===== src/rtl/debug_dump_controller.sv =====
// Debug register-file dump controller.
// Freezes the core, then walks the register file one entry at a time.
// Each 32-bit register is sent to a byte transmitter, least significant byte first.
// The dump can be aborted at any point and ends with a one-cycle done pulse.
module debug_dump_controller #(
    parameter int NUM_REGS     = 32,
    parameter int STALL_CYCLES = 2
) (
    input  logic        clk,
    input  logic        rst,
    input  logic        start,
    input  logic        abort,
    input  logic [31:0] reg_data,
    input  logic        tx_ready,
    output logic        stop_debug,
    output logic        debug_on,
    output logic [4:0]  debug_read_reg,
    output logic        tx_valid,
    output logic [7:0]  tx_data,
    output logic        busy,
    output logic        done
);

    typedef enum logic [2:0] {
        IDLE,
        STALL,
        SETREG,
        CAPTURE,
        SEND,
        NEXT,
        DONE
    } state_t;

    localparam logic [4:0] LAST_IDX   = 5'(NUM_REGS - 1);
    localparam logic [7:0] STALL_LOAD = 8'(STALL_CYCLES - 1);

    state_t      state, stateNext;
    logic [4:0]  index, indexNext;
    logic [7:0]  stallCnt, stallCntNext;
    logic [1:0]  byteCnt, byteCntNext;
    logic [31:0] shiftReg, shiftRegNext;

    // State and datapath registers; reset clears everything back to an idle, empty dump.
    always_ff @(posedge clk) begin
        if (rst) begin
            state    <= IDLE;
            index    <= '0;
            stallCnt <= '0;
            byteCnt  <= '0;
            shiftReg <= '0;
        end else begin
            state    <= stateNext;
            index    <= indexNext;
            stallCnt <= stallCntNext;
            byteCnt  <= byteCntNext;
            shiftReg <= shiftRegNext;
        end
    end

    // Next-state logic: walk STALL -> (SETREG, CAPTURE, SEND x4, NEXT) per register -> DONE.
    always_comb begin
        stateNext    = state;
        indexNext    = index;
        stallCntNext = stallCnt;
        byteCntNext  = byteCnt;
        shiftRegNext = shiftReg;
        case (state)
            IDLE: begin
                // Abort beats a simultaneous start so the core is never frozen by accident.
                if (start && !abort) begin
                    stateNext    = STALL;
                    stallCntNext = STALL_LOAD;
                end
            end
            STALL: begin
                if (stallCnt == '0) begin
                    stateNext = SETREG;
                    indexNext = '0;
                end else begin
                    stallCntNext = stallCnt - 8'd1;
                end
            end
            SETREG: begin
                // Register file needs one cycle after the index changes before data is valid.
                stateNext = CAPTURE;
            end
            CAPTURE: begin
                shiftRegNext = reg_data;
                byteCntNext  = '0;
                stateNext    = SEND;
            end
            SEND: begin
                if (tx_ready) begin
                    shiftRegNext = shiftReg >> 8;
                    byteCntNext  = byteCnt + 2'd1;
                    if (byteCnt == 2'd3) begin
                        stateNext = NEXT;
                    end
                end
            end
            NEXT: begin
                if (index == LAST_IDX) begin
                    stateNext = DONE;
                end else begin
                    indexNext = index + 5'd1;
                    stateNext = SETREG;
                end
            end
            DONE: begin
                stateNext = IDLE;
            end
            default: begin
                stateNext = IDLE;
            end
        endcase
        if (abort && (state != IDLE)) begin
            stateNext = IDLE;
        end
    end

    // Output decode: every output is a function of state plus registered data only.
    always_comb begin
        stop_debug     = 1'b0;
        debug_on       = 1'b0;
        debug_read_reg = '0;
        tx_valid       = 1'b0;
        tx_data        = '0;
        busy           = (state != IDLE);
        done           = (state == DONE);
        case (state)
            STALL, NEXT: begin
                stop_debug = 1'b1;
                debug_on   = 1'b1;
            end
            SETREG, CAPTURE: begin
                stop_debug     = 1'b1;
                debug_on       = 1'b1;
                debug_read_reg = index;
            end
            SEND: begin
                stop_debug     = 1'b1;
                debug_on       = 1'b1;
                debug_read_reg = index;
                tx_valid       = 1'b1;
                tx_data        = shiftReg[7:0];
            end
            default: begin
                stop_debug = 1'b0;
            end
        endcase
    end

endmodule


===== config.mk =====
export PLATFORM = asap7
export DESIGN_NAME = debug_dump_controller
export DESIGN_NICKNAME = d
export VERILOG_FILES = /design/src/rtl/debug_dump_controller.sv
export SDC_FILE = /design/constraint.sdc
export NUM_CORES = 1
export LEC_CHECK = 0
export ABC_CLOCK_PERIOD_IN_PS = 260
export BUFFER_PORTS_ARGS = -buffer_cell BUFx2_ASAP7_75t_R
export CELL_PAD_IN_SITES_DETAIL_PLACEMENT = 1
export CELL_PAD_IN_SITES_GLOBAL_PLACEMENT = 1
export CORE_ASPECT_RATIO = 2
export CORE_MARGIN = 0.75
export CORE_UTILIZATION = 41
export CORNER = TC
export CTS_BUF_LIST = BUFx8_ASAP7_75t_R
export DETAILED_ROUTE_END_ITERATION = 10
export PLACE_DENSITY = 0.89
export SYNTH_ARGS = -nofsm -noshare
export SYNTH_HDL_FRONTEND = slang
export SYNTH_SLANG_ARGS = --single-unit

===== constraint.sdc =====
# times in ps, capacitances in fF
create_clock -name clk -period 260 [get_ports clk]
set_input_delay 26 -clock clk [delete_from_list [all_inputs] [get_ports clk]]
set_output_delay 26 -clock clk [all_outputs]
set_load 1 [all_outputs]

==> results of run 1 <==
## flip-flops by register name (all words and copies together) (netlist names)
register,flops
stallCnt,8
index,5
byteCnt,2
shiftReg,32
state,3
## per-stage QoR
stage	setup slack [ps]	instance area, um^2
floorplan	-0.0244	38.5
global placement	3.27	46.5
detailed placement	1.74	46.5
CTS	-14.6	48.4
global route	-22.5	48.8
finish	-14.3	48.8
## what timing repair did
action | CTS | global route
endpoints found under the setup margin | 20 | 31
setup buffers | 5 | 6
hold endpoints to repair | 1 | 0
hold buffers | 1 | 0
gates cloned | 2 | 0
resized for setup | 7 | 4
pin swaps | 2 | 5
## cell type report
cell class / instances / area share, %
Inverter: 22 / 2.24
Multi-Input combinational cell: 187 / 42.6
Clock inverter: 2 / 0.358
Clock buffer: 5 / 1.79
Timing Repair Buffer: 100 / 17.2
Sequential cell: 50 / 29.9
Tap cell: 100 / 5.97
## critical path, delay by kind of cell (launching register included)
family        cells  cell delay (ps)
simple gates      2               49
flops             1               65
buf+inv           4               83
## cell usage after synthesis (all sizes together), types with 3 or more instances
cell	instances	area (um^2)
NOR2	20	1.75
OR3	7	0.612
AND3	11	0.962
AND4	5	0.510
OR2	3	0.262
AND2	12	1.05
OA211	29	3.38
AOI211	25	4.37
AOI21	6	0.700
OA21	14	1.43
DFFHQN	50	14.6
BUF	23	2.14
AO21	7	0.627
AO22	8	1.05
INV	22	1.09
NAND2	28	2.45
## power by group through the flow
stage          clock (W)  sequential, W  combinational, W
2_1_floorplan          0       0.000243         0.0000367
3_5_place_dp           0       0.000242         0.0000594
6_report        0.000148       0.000234         0.0000632
3_3_place_gp           0       0.000242         0.0000584
5_1_grt         0.000155       0.000233         0.0000662
4_1_cts         0.000148       0.000234         0.0000618
## worst max path at each step
| stage | cells past startpoint | slack [ps] | to |
|---|---|---|---|
| floorplan | 5 | -0.02 | stallCnt[4] |
| global placement | 6 | 3 | stallCnt[4] |
| detailed placement | 6 | 2 | stallCnt[4] |
| CTS | 6 | -15 | tx_data[6] |
| global route | 6 | -22 | debug_read_reg[0] |
| finish | 6 | -14 | tx_data[6] |
## layer usage
| layer | wire, um | vias up | part of all wire, % |
|---|---|---|---|
| M7 | 0 | - | 0 |
| M4 | 47 | 29 | 5.4 |
| M6 | 0 | 0 | 0 |
| M2 | 286 | 1587 | 33 |
| M5 | 27 | 0 | 3.1 |
| M1 | - | 1169 | - |
| M3 | 517 | 121 | 59 |
## cell families after synthesis
family          count (synthesis)  share of synthesized area, %
flops                          50                          37.9
compound gates                 94                          31.8
simple gates                   92                          21.9
buf+inv                        45                          8.42
==> impl_metrics.env, run 1 <==
export IMPL_status="finished with violations"
export IMPL_violations="negative setup slack"
export IMPL_place_hpwl_um=653
export IMPL_critical_path_max_stage_delay_ps=65
export IMPL_netSwitchingFraction_pct=24.9
export IMPL_drc=0
export IMPL_via_per_inst=6.24
export IMPL_finalCoreUtilization_pct=53.2
export IMPL_drive_gt1_share_pct=47.3
export IMPL_intPower_w=0.000334
export IMPL_fin_nets=403
export IMPL_crit_path_start_kind="flop"
export IMPL_cts_sinks=50
export IMPL_multi_input_area_um2=20.8
export IMPL_hold_depth=2
export IMPL_final_instance_count_excl_fill=466
export IMPL_ff2ff_path_depth=7
export IMPL_synth_ff_type="DFFHQNx1"
export IMPL_end_kind="output port"
export IMPL_maxCapViolations=0
export IMPL_grtUsagem3_pct=21.9
export IMPL_ys_types=30
export IMPL_synth_seq_area_share_pct=37.9
export IMPL_cts_root_buffer="BUFx8"
export IMPL_drv_slew=0
export IMPL_track_usage_pct=8.91
export IMPL_tns_ps=-113
export IMPL_clockBufferDepth=2
export IMPL_top_usage_layer="M3"
export IMPL_drtIter0Drc=29
export IMPL_r2r_end="shiftReg[11]"
export IMPL_worstHoldPathType="in2reg"
export IMPL_seqCellArea_um2=14.6
export IMPL_fin_crit_ps=274
export IMPL_max_clock_freq_ghz=3.65
export IMPL_nFillCells=649
export IMPL_tightest_slew_ps=96.6
export IMPL_p_total_w=0.000445
export IMPL_synthCells=281
export IMPL_seq_power_share_pct=52.5
export IMPL_io_buffer_count=54
export IMPL_grt_ovfl_total=0
export IMPL_async_flop_share_pct=0
export IMPL_fin_ws_ps=-14.3
export IMPL_fp_row_count=50
export IMPL_period_share_pct=106
export IMPL_core_area_um2=91.9
export IMPL_switching_power_w=0.000111
export IMPL_syn_nets=318
export IMPL_grt_pass1_vias=3010
export IMPL_avgSynthCellArea_um2=0.137
export IMPL_setup_violations=13
export IMPL_dr_pass1_iters=4
export IMPL_critical_path_cell_chain="INVx4 -> OR3x2 -> BUFx6f -> BUFx3 -> NOR2x1 -> BUFx2"
export IMPL_hold_viol=0
export IMPL_slowest_stage="DFFHQNx1"
export IMPL_cts_made_buffers=5
export IMPL_gp_congestion=0.526
export IMPL_die_y_um=15.2
export IMPL_hold_path_end="state[2]"
export IMPL_clk_pin_slew_ps=18
export IMPL_crit_arrival_ps=248
export IMPL_relSlewSlack_pct=69.8
export IMPL_ant_nets=0
export IMPL_clock_skew_ps=2.92
export IMPL_num_io_pins=55
export IMPL_yosys_warnings=1
export IMPL_initial_core_util_pct=41.9
export IMPL_dpl_cell_count=447
export IMPL_reg2reg_slack_ps=0.2
export IMPL_irDropWorstVdd_uv=2760
export IMPL_pwr_share_comb_pct=14.2
export IMPL_ys_ff_latch=50
export IMPL_cts_max_level=2
export IMPL_netlist_area_um2=38.5
export IMPL_p_leak_nw=47.6
export IMPL_required_ps=234
export IMPL_clock_latency_ps=50
export IMPL_powerDensity_nw_per_um2=9110
export IMPL_final_cell_mix="DFFHQNx1, BUFx2, BUFx3"
export IMPL_min_from="rst"
export IMPL_rsz0062_at_grt="yes"
export IMPL_routed_wl_um=878
export IMPL_crit_type="reg2out"
export IMPL_dieWidth_um=8.35
export IMPL_rr_startpoint="state[1]"
export IMPL_clkPwrFrac_pct=33.2
export IMPL_startpoint="state[1]"
export IMPL_via_count=2906
export IMPL_hold_ws_ps=10.7
export IMPL_die_area_um2=127
export IMPL_grt_use_m2_pct=16.0
export IMPL_m4_usage_pct=1.90
export IMPL_grt_max_degree=25
export IMPL_wl_per_cell_um=1.88
export IMPL_final_common_cell="DFFHQNx1"
export IMPL_antenna_cells=0
export IMPL_crit_fanout=10
export IMPL_cts_tree="done"
export IMPL_area_growth_pct=27.0
export IMPL_grt_pass1_wl_um=1420
No activity file was read; power rests on OpenSTA's default activity.
==> inputs of run 2 (changes only) <==
ABC_CLOCK_PERIOD_IN_PS = 325   (was 260)
CORE_UTILIZATION = 49   (was 41)
PLACE_DENSITY = 0.95   (was 0.89)
clock period = 325 ps   (was 260 ps; I/O delays follow)
==> impl_metrics.env, run 2 (synthesized netlist as in run 1, its figures left out) <==
export IMPL_end_kind="output port"
export IMPL_crit_type="reg2out"
export IMPL_slowest_stage="DFFHQNx2"
export IMPL_crit_arrival_ps=288
export IMPL_grt_ovfl_total=0
export IMPL_ff2ff_path_depth=5
export IMPL_maxCapViolations=0
export IMPL_clock_latency_ps=50
export IMPL_critical_path_cell_chain="OR3x2 -> BUFx12 -> NOR2x1 -> BUFx2"
export IMPL_crit_fanout=57
export IMPL_setup_violations=0
export IMPL_seqCellArea_um2=14.6
export IMPL_hold_path_end="state[2]"
export IMPL_dr_pass1_iters=3
export IMPL_reg2reg_slack_ps=36
export IMPL_cts_sinks=50
export IMPL_routed_wl_um=728
export IMPL_fin_crit_ps=320
export IMPL_largest_register_ffs=32
export IMPL_hold_depth=2
export IMPL_fin_nets=363
export IMPL_regMostFlops="shiftReg"
export IMPL_clk_pin_slew_ps=18
export IMPL_grt_pass1_wl_um=1200
export IMPL_min_from="rst"
export IMPL_cts_tree="done"
export IMPL_rsz0062_at_grt="no"
export IMPL_drv_slew=0
export IMPL_cts_setup_buffers=0
export IMPL_status="completed"
export IMPL_via_per_inst=6.21
export IMPL_num_io_pins=55
export IMPL_grt_pass1_vias=2711
export IMPL_crit_path_start_kind="flop"
export IMPL_relSlewSlack_pct=60.7
export IMPL_initial_core_util_pct=49.9
export IMPL_fin_ws_ps=4.87
export IMPL_period_share_pct=98.5
export IMPL_via_count=2603
export IMPL_powerDensity_nw_per_um2=7980
export IMPL_drtIter0Drc=73
export IMPL_multi_input_area_um2=20.7
export IMPL_io_buffer_count=54
export IMPL_worstHoldPathType="in2reg"
export IMPL_cpLargestDelayFamily="flip-flops"
export IMPL_final_cell_mix="BUFx2, DFFHQNx1, OA211x2"
export IMPL_clockBufferDepth=2
export IMPL_critical_path_max_stage_delay_ps=80
export IMPL_track_usage_pct=8.56
export IMPL_die_y_um=14.0
export IMPL_required_ps=293
export IMPL_post_place_ws_ps=38.9
export IMPL_place_hpwl_um=531
export IMPL_drive_gt1_share_pct=40.7
export IMPL_path_buf_inv=2
export IMPL_ant_nets=0
export IMPL_core_area_um2=77.1
export IMPL_p_leak_nw=39.4
export IMPL_tightest_slew_ps=126
export IMPL_fp_row_count=46
export IMPL_antenna_cells=0
export IMPL_cts_root_buffer="BUFx8"
export IMPL_grt_max_degree=58
export IMPL_dieWidth_um=7.76
export IMPL_hold_viol=0
export IMPL_die_area_um2=109
export IMPL_tns_ps=0
export IMPL_cts_made_buffers=5
export IMPL_rr_startpoint="stallCnt[0]"
export IMPL_drc=0
export IMPL_irDropWorstVdd_uv=2460
export IMPL_largest_registers="shiftReg: 32 flops, stallCnt: 8 flops, index: 5 flops"
export IMPL_nFillCells=543
export IMPL_max_clock_freq_ghz=3.12
export IMPL_gp_congestion=0.501
export IMPL_cts_max_level=2
export IMPL_r2r_end="stallCnt[4]"
export IMPL_wl_per_cell_um=1.74
export IMPL_area_growth_pct=16.9
export IMPL_clock_skew_ps=2.66
export IMPL_final_common_cell="BUFx2"
-- run 2: area by class of cell --
class | count | share of cell area, %
tap | 92 | 5.97
sequential | 50 | 32.5
multi-input combinational | 186 | 45.9
inverter | 22 | 2.43
clock inverter | 2 | 0.454
clock buffer | 6 | 2.33
timing repair buffer | 61 | 10.4
-- run 2: through the flow --
step	util, %	total power [W]	hold WS, ps	instance area (um^2)	cells
after global routing	58.3	0.000367	9.78	45.0	419
after floorplan	-	0.000223	35.5	38.5	281
after global placement	56.5	0.000233	56.8	43.6	410
after detailed placement	56.5	0.000234	57.2	43.6	410
final	58.3	0.000359	8.17	45.0	419
after CTS	58.1	0.000360	3.42	44.8	418
-- run 2: how the worst max path moves through the flow --
stage                      from      endpoint  cells past startpoint
floorplan           stallCnt[0]   stallCnt[4]                      5
global placement       state[2]  shiftReg[18]                      5
detailed placement     state[2]  shiftReg[13]                      5
CTS                    state[2]    tx_data[4]                      4
global route           state[2]    tx_data[4]                      4
finish                 state[2]    tx_data[7]                      4
-- run 2: worst register-to-register path, stage by stage, from the launching register on --
cell	delay, ps
DFFHQNx1	68
AND4x1	55
AND5x1	55
AOI21x1	35
OA211x2	50
NOR2x1	12
-- run 2: what timing repair did --
item | in CTS | in global routing
hold buffers | 0 | 1
setup endpoints to repair | 0 | 7
gates resized for setup | 0 | 3
hold endpoints to repair | 0 | 1
-- run 2: routing by layer --
metal,up-vias,wire length [um],global-route usage [%]
M1,1088,-,-
M2,1381,265,18.0
M3,111,386,18.0
M4,23,57,2.71
M5,0,19,2.77
M6,0,0,0
M7,-,0,0
-- run 2: report_power, final --
group | internal [W] | total (W) | switching [W]
sequential | 0.000185 | 0.000188 | 0.00000250
combinational | 0.0000189 | 0.0000403 | 0.0000214
clock | 0.0000668 | 0.000131 | 0.0000639
total | 0.000271 | 0.000359 | 0.0000878
==> inputs of run 3 (changes only) <==
CORE_UTILIZATION = 40   (was 49)
PLACE_DENSITY = 0.85   (was 0.95)
==> impl_metrics.env, run 3 (synthesized netlist as in run 1, its figures left out) <==
export IMPL_critical_path_max_stage_delay_ps=65
export IMPL_grt_ovfl_total=0
export IMPL_regMostFlops="shiftReg"
export IMPL_startpoint="state[1]"
export IMPL_final_cell_mix="BUFx2, DFFHQNx1, OA211x2"
export IMPL_wl_per_cell_um=1.78
export IMPL_drtIter0Drc=29
export IMPL_rr_startpoint="state[2]"
export IMPL_initial_core_util_pct=40.4
export IMPL_relSlewSlack_pct=61.2
export IMPL_clock_latency_ps=50
export IMPL_place_hpwl_um=564
export IMPL_critical_path_cell_chain="INVx4 -> OR3x2 -> BUFx16f -> OA21x2 -> NOR2x1 -> BUFx2"
export IMPL_cts_made_buffers=5
export IMPL_required_ps=293
export IMPL_dr_pass1_iters=4
export IMPL_cts_sinks=50
export IMPL_clock_skew_ps=2.91
export IMPL_dieWidth_um=8.43
export IMPL_hold_viol=0
export IMPL_ant_nets=0
export IMPL_gp_congestion=0.511
export IMPL_maxCapViolations=0
export IMPL_worstHoldPathType="in2reg"
export IMPL_max_clock_freq_ghz=3.20
export IMPL_crit_type="reg2out"
export IMPL_irDropWorstVdd_uv=2260
export IMPL_crit_fanout=30
export IMPL_grt_max_degree=31
export IMPL_period_share_pct=96.1
export IMPL_drc=0
export IMPL_fp_row_count=51
export IMPL_num_io_pins=55
export IMPL_fin_nets=370
export IMPL_fin_ws_ps=12.8
export IMPL_area_growth_pct=19.2
export IMPL_largest_registers="shiftReg: 32 flops, stallCnt: 8 flops, index: 5 flops"
export IMPL_tns_ps=0
export IMPL_place_area_um2=44.0
export IMPL_clk_pin_slew_ps=19
export IMPL_post_place_ws_ps=29.9
export IMPL_hold_ws_ps=4.77
export IMPL_die_area_um2=130
export IMPL_grt_pass1_wl_um=1230
export IMPL_drv_slew=0
export IMPL_antenna_cells=0
export IMPL_die_y_um=15.4
export IMPL_p_total_w=0.000348
export IMPL_cpLargestDelayFamily="buffers and inverters"
export IMPL_slowest_stage="DFFHQNx1"
export IMPL_p_leak_nw=41.0
export IMPL_routed_wl_um=774
export IMPL_cts_tree="done"
export IMPL_fin_crit_ps=312
export IMPL_final_common_cell="BUFx2"
export IMPL_status="completed"
export IMPL_setup_violations=0
export IMPL_crit_path_start_kind="flop"
export IMPL_final_area_um2=45.9
export IMPL_cts_max_level=2
export IMPL_cts_root_buffer="BUFx8"
export IMPL_clockBufferDepth=2
export IMPL_rsz0062_at_grt="no"
export IMPL_core_area_um2=95.2
export IMPL_via_count=2681
export IMPL_via_per_inst=6.15
export IMPL_min_from="rst"
export IMPL_end_kind="output port"
export IMPL_grt_pass1_vias=2801
export IMPL_crit_arrival_ps=280
export IMPL_io_buffer_count=54
export IMPL_drive_gt1_share_pct=41.6
export IMPL_tightest_slew_ps=124
export IMPL_path_buf_inv=3
export IMPL_track_usage_pct=7.58
export IMPL_powerDensity_nw_per_um2=7580
export IMPL_largest_register_ffs=32
[run 3: worst paths after layout]
path                                          end  slack [ps]  cells past startpoint
worst max-delay path            debug_read_reg[1]          13                      6
worst min-delay path                     state[2]           5                      2
worst max register to register        shiftReg[7]          34                      5
worst min register to register       shiftReg[16]          57                      1
[run 3: power by group]
part	switching [W]	leakage (nW)	internal, W	total [W]
Combinational	0.0000222	28.6	0.0000195	0.0000417
Clock	0.0000624	1.40	0.0000560	0.000118
Sequential	0.00000210	11.0	0.000185	0.000187
[run 3: layout make-up]
class	instances	area, um^2
Clock buffer	5	0.875
Clock inverter	3	0.204
Fill cell	652	49.3
Inverter	22	1.09
Multi-Input combinational cell	186	20.7
Sequential cell	50	14.6
Tap cell	102	2.97
Timing Repair Buffer	68	5.45
[run 3: through the flow]
| step | std cells | util (%) |
|---|---|---|
| 6_report | 436 | 48.2 |
| 4_1_cts | 431 | 47.6 |
| 3_3_place_gp | 422 | 46.3 |
| 3_5_place_dp | 422 | 46.3 |
| 2_1_floorplan | 281 | - |
| 5_1_grt | 436 | 48.2 |
[run 3: timing repair]
item                                    in CTS  in global routing
gates resized for setup                      5                  1
hold buffers                                 0                  1
setup buffers                                0                  4
endpoints found under the setup margin       5                  5
cloned                                       1                  0
endpoints found under the hold margin        0                  1
[run 3: metal layers]
| metal | global-route usage, % | routed length, um |
|---|---|---|
| M7 | 0 | 0 |
| M6 | 0 | 0 |
| M5 | 2.97 | 34 |
| M4 | 1.65 | 44 |
| M3 | 17.9 | 437 |
| M2 | 13.8 | 258 |
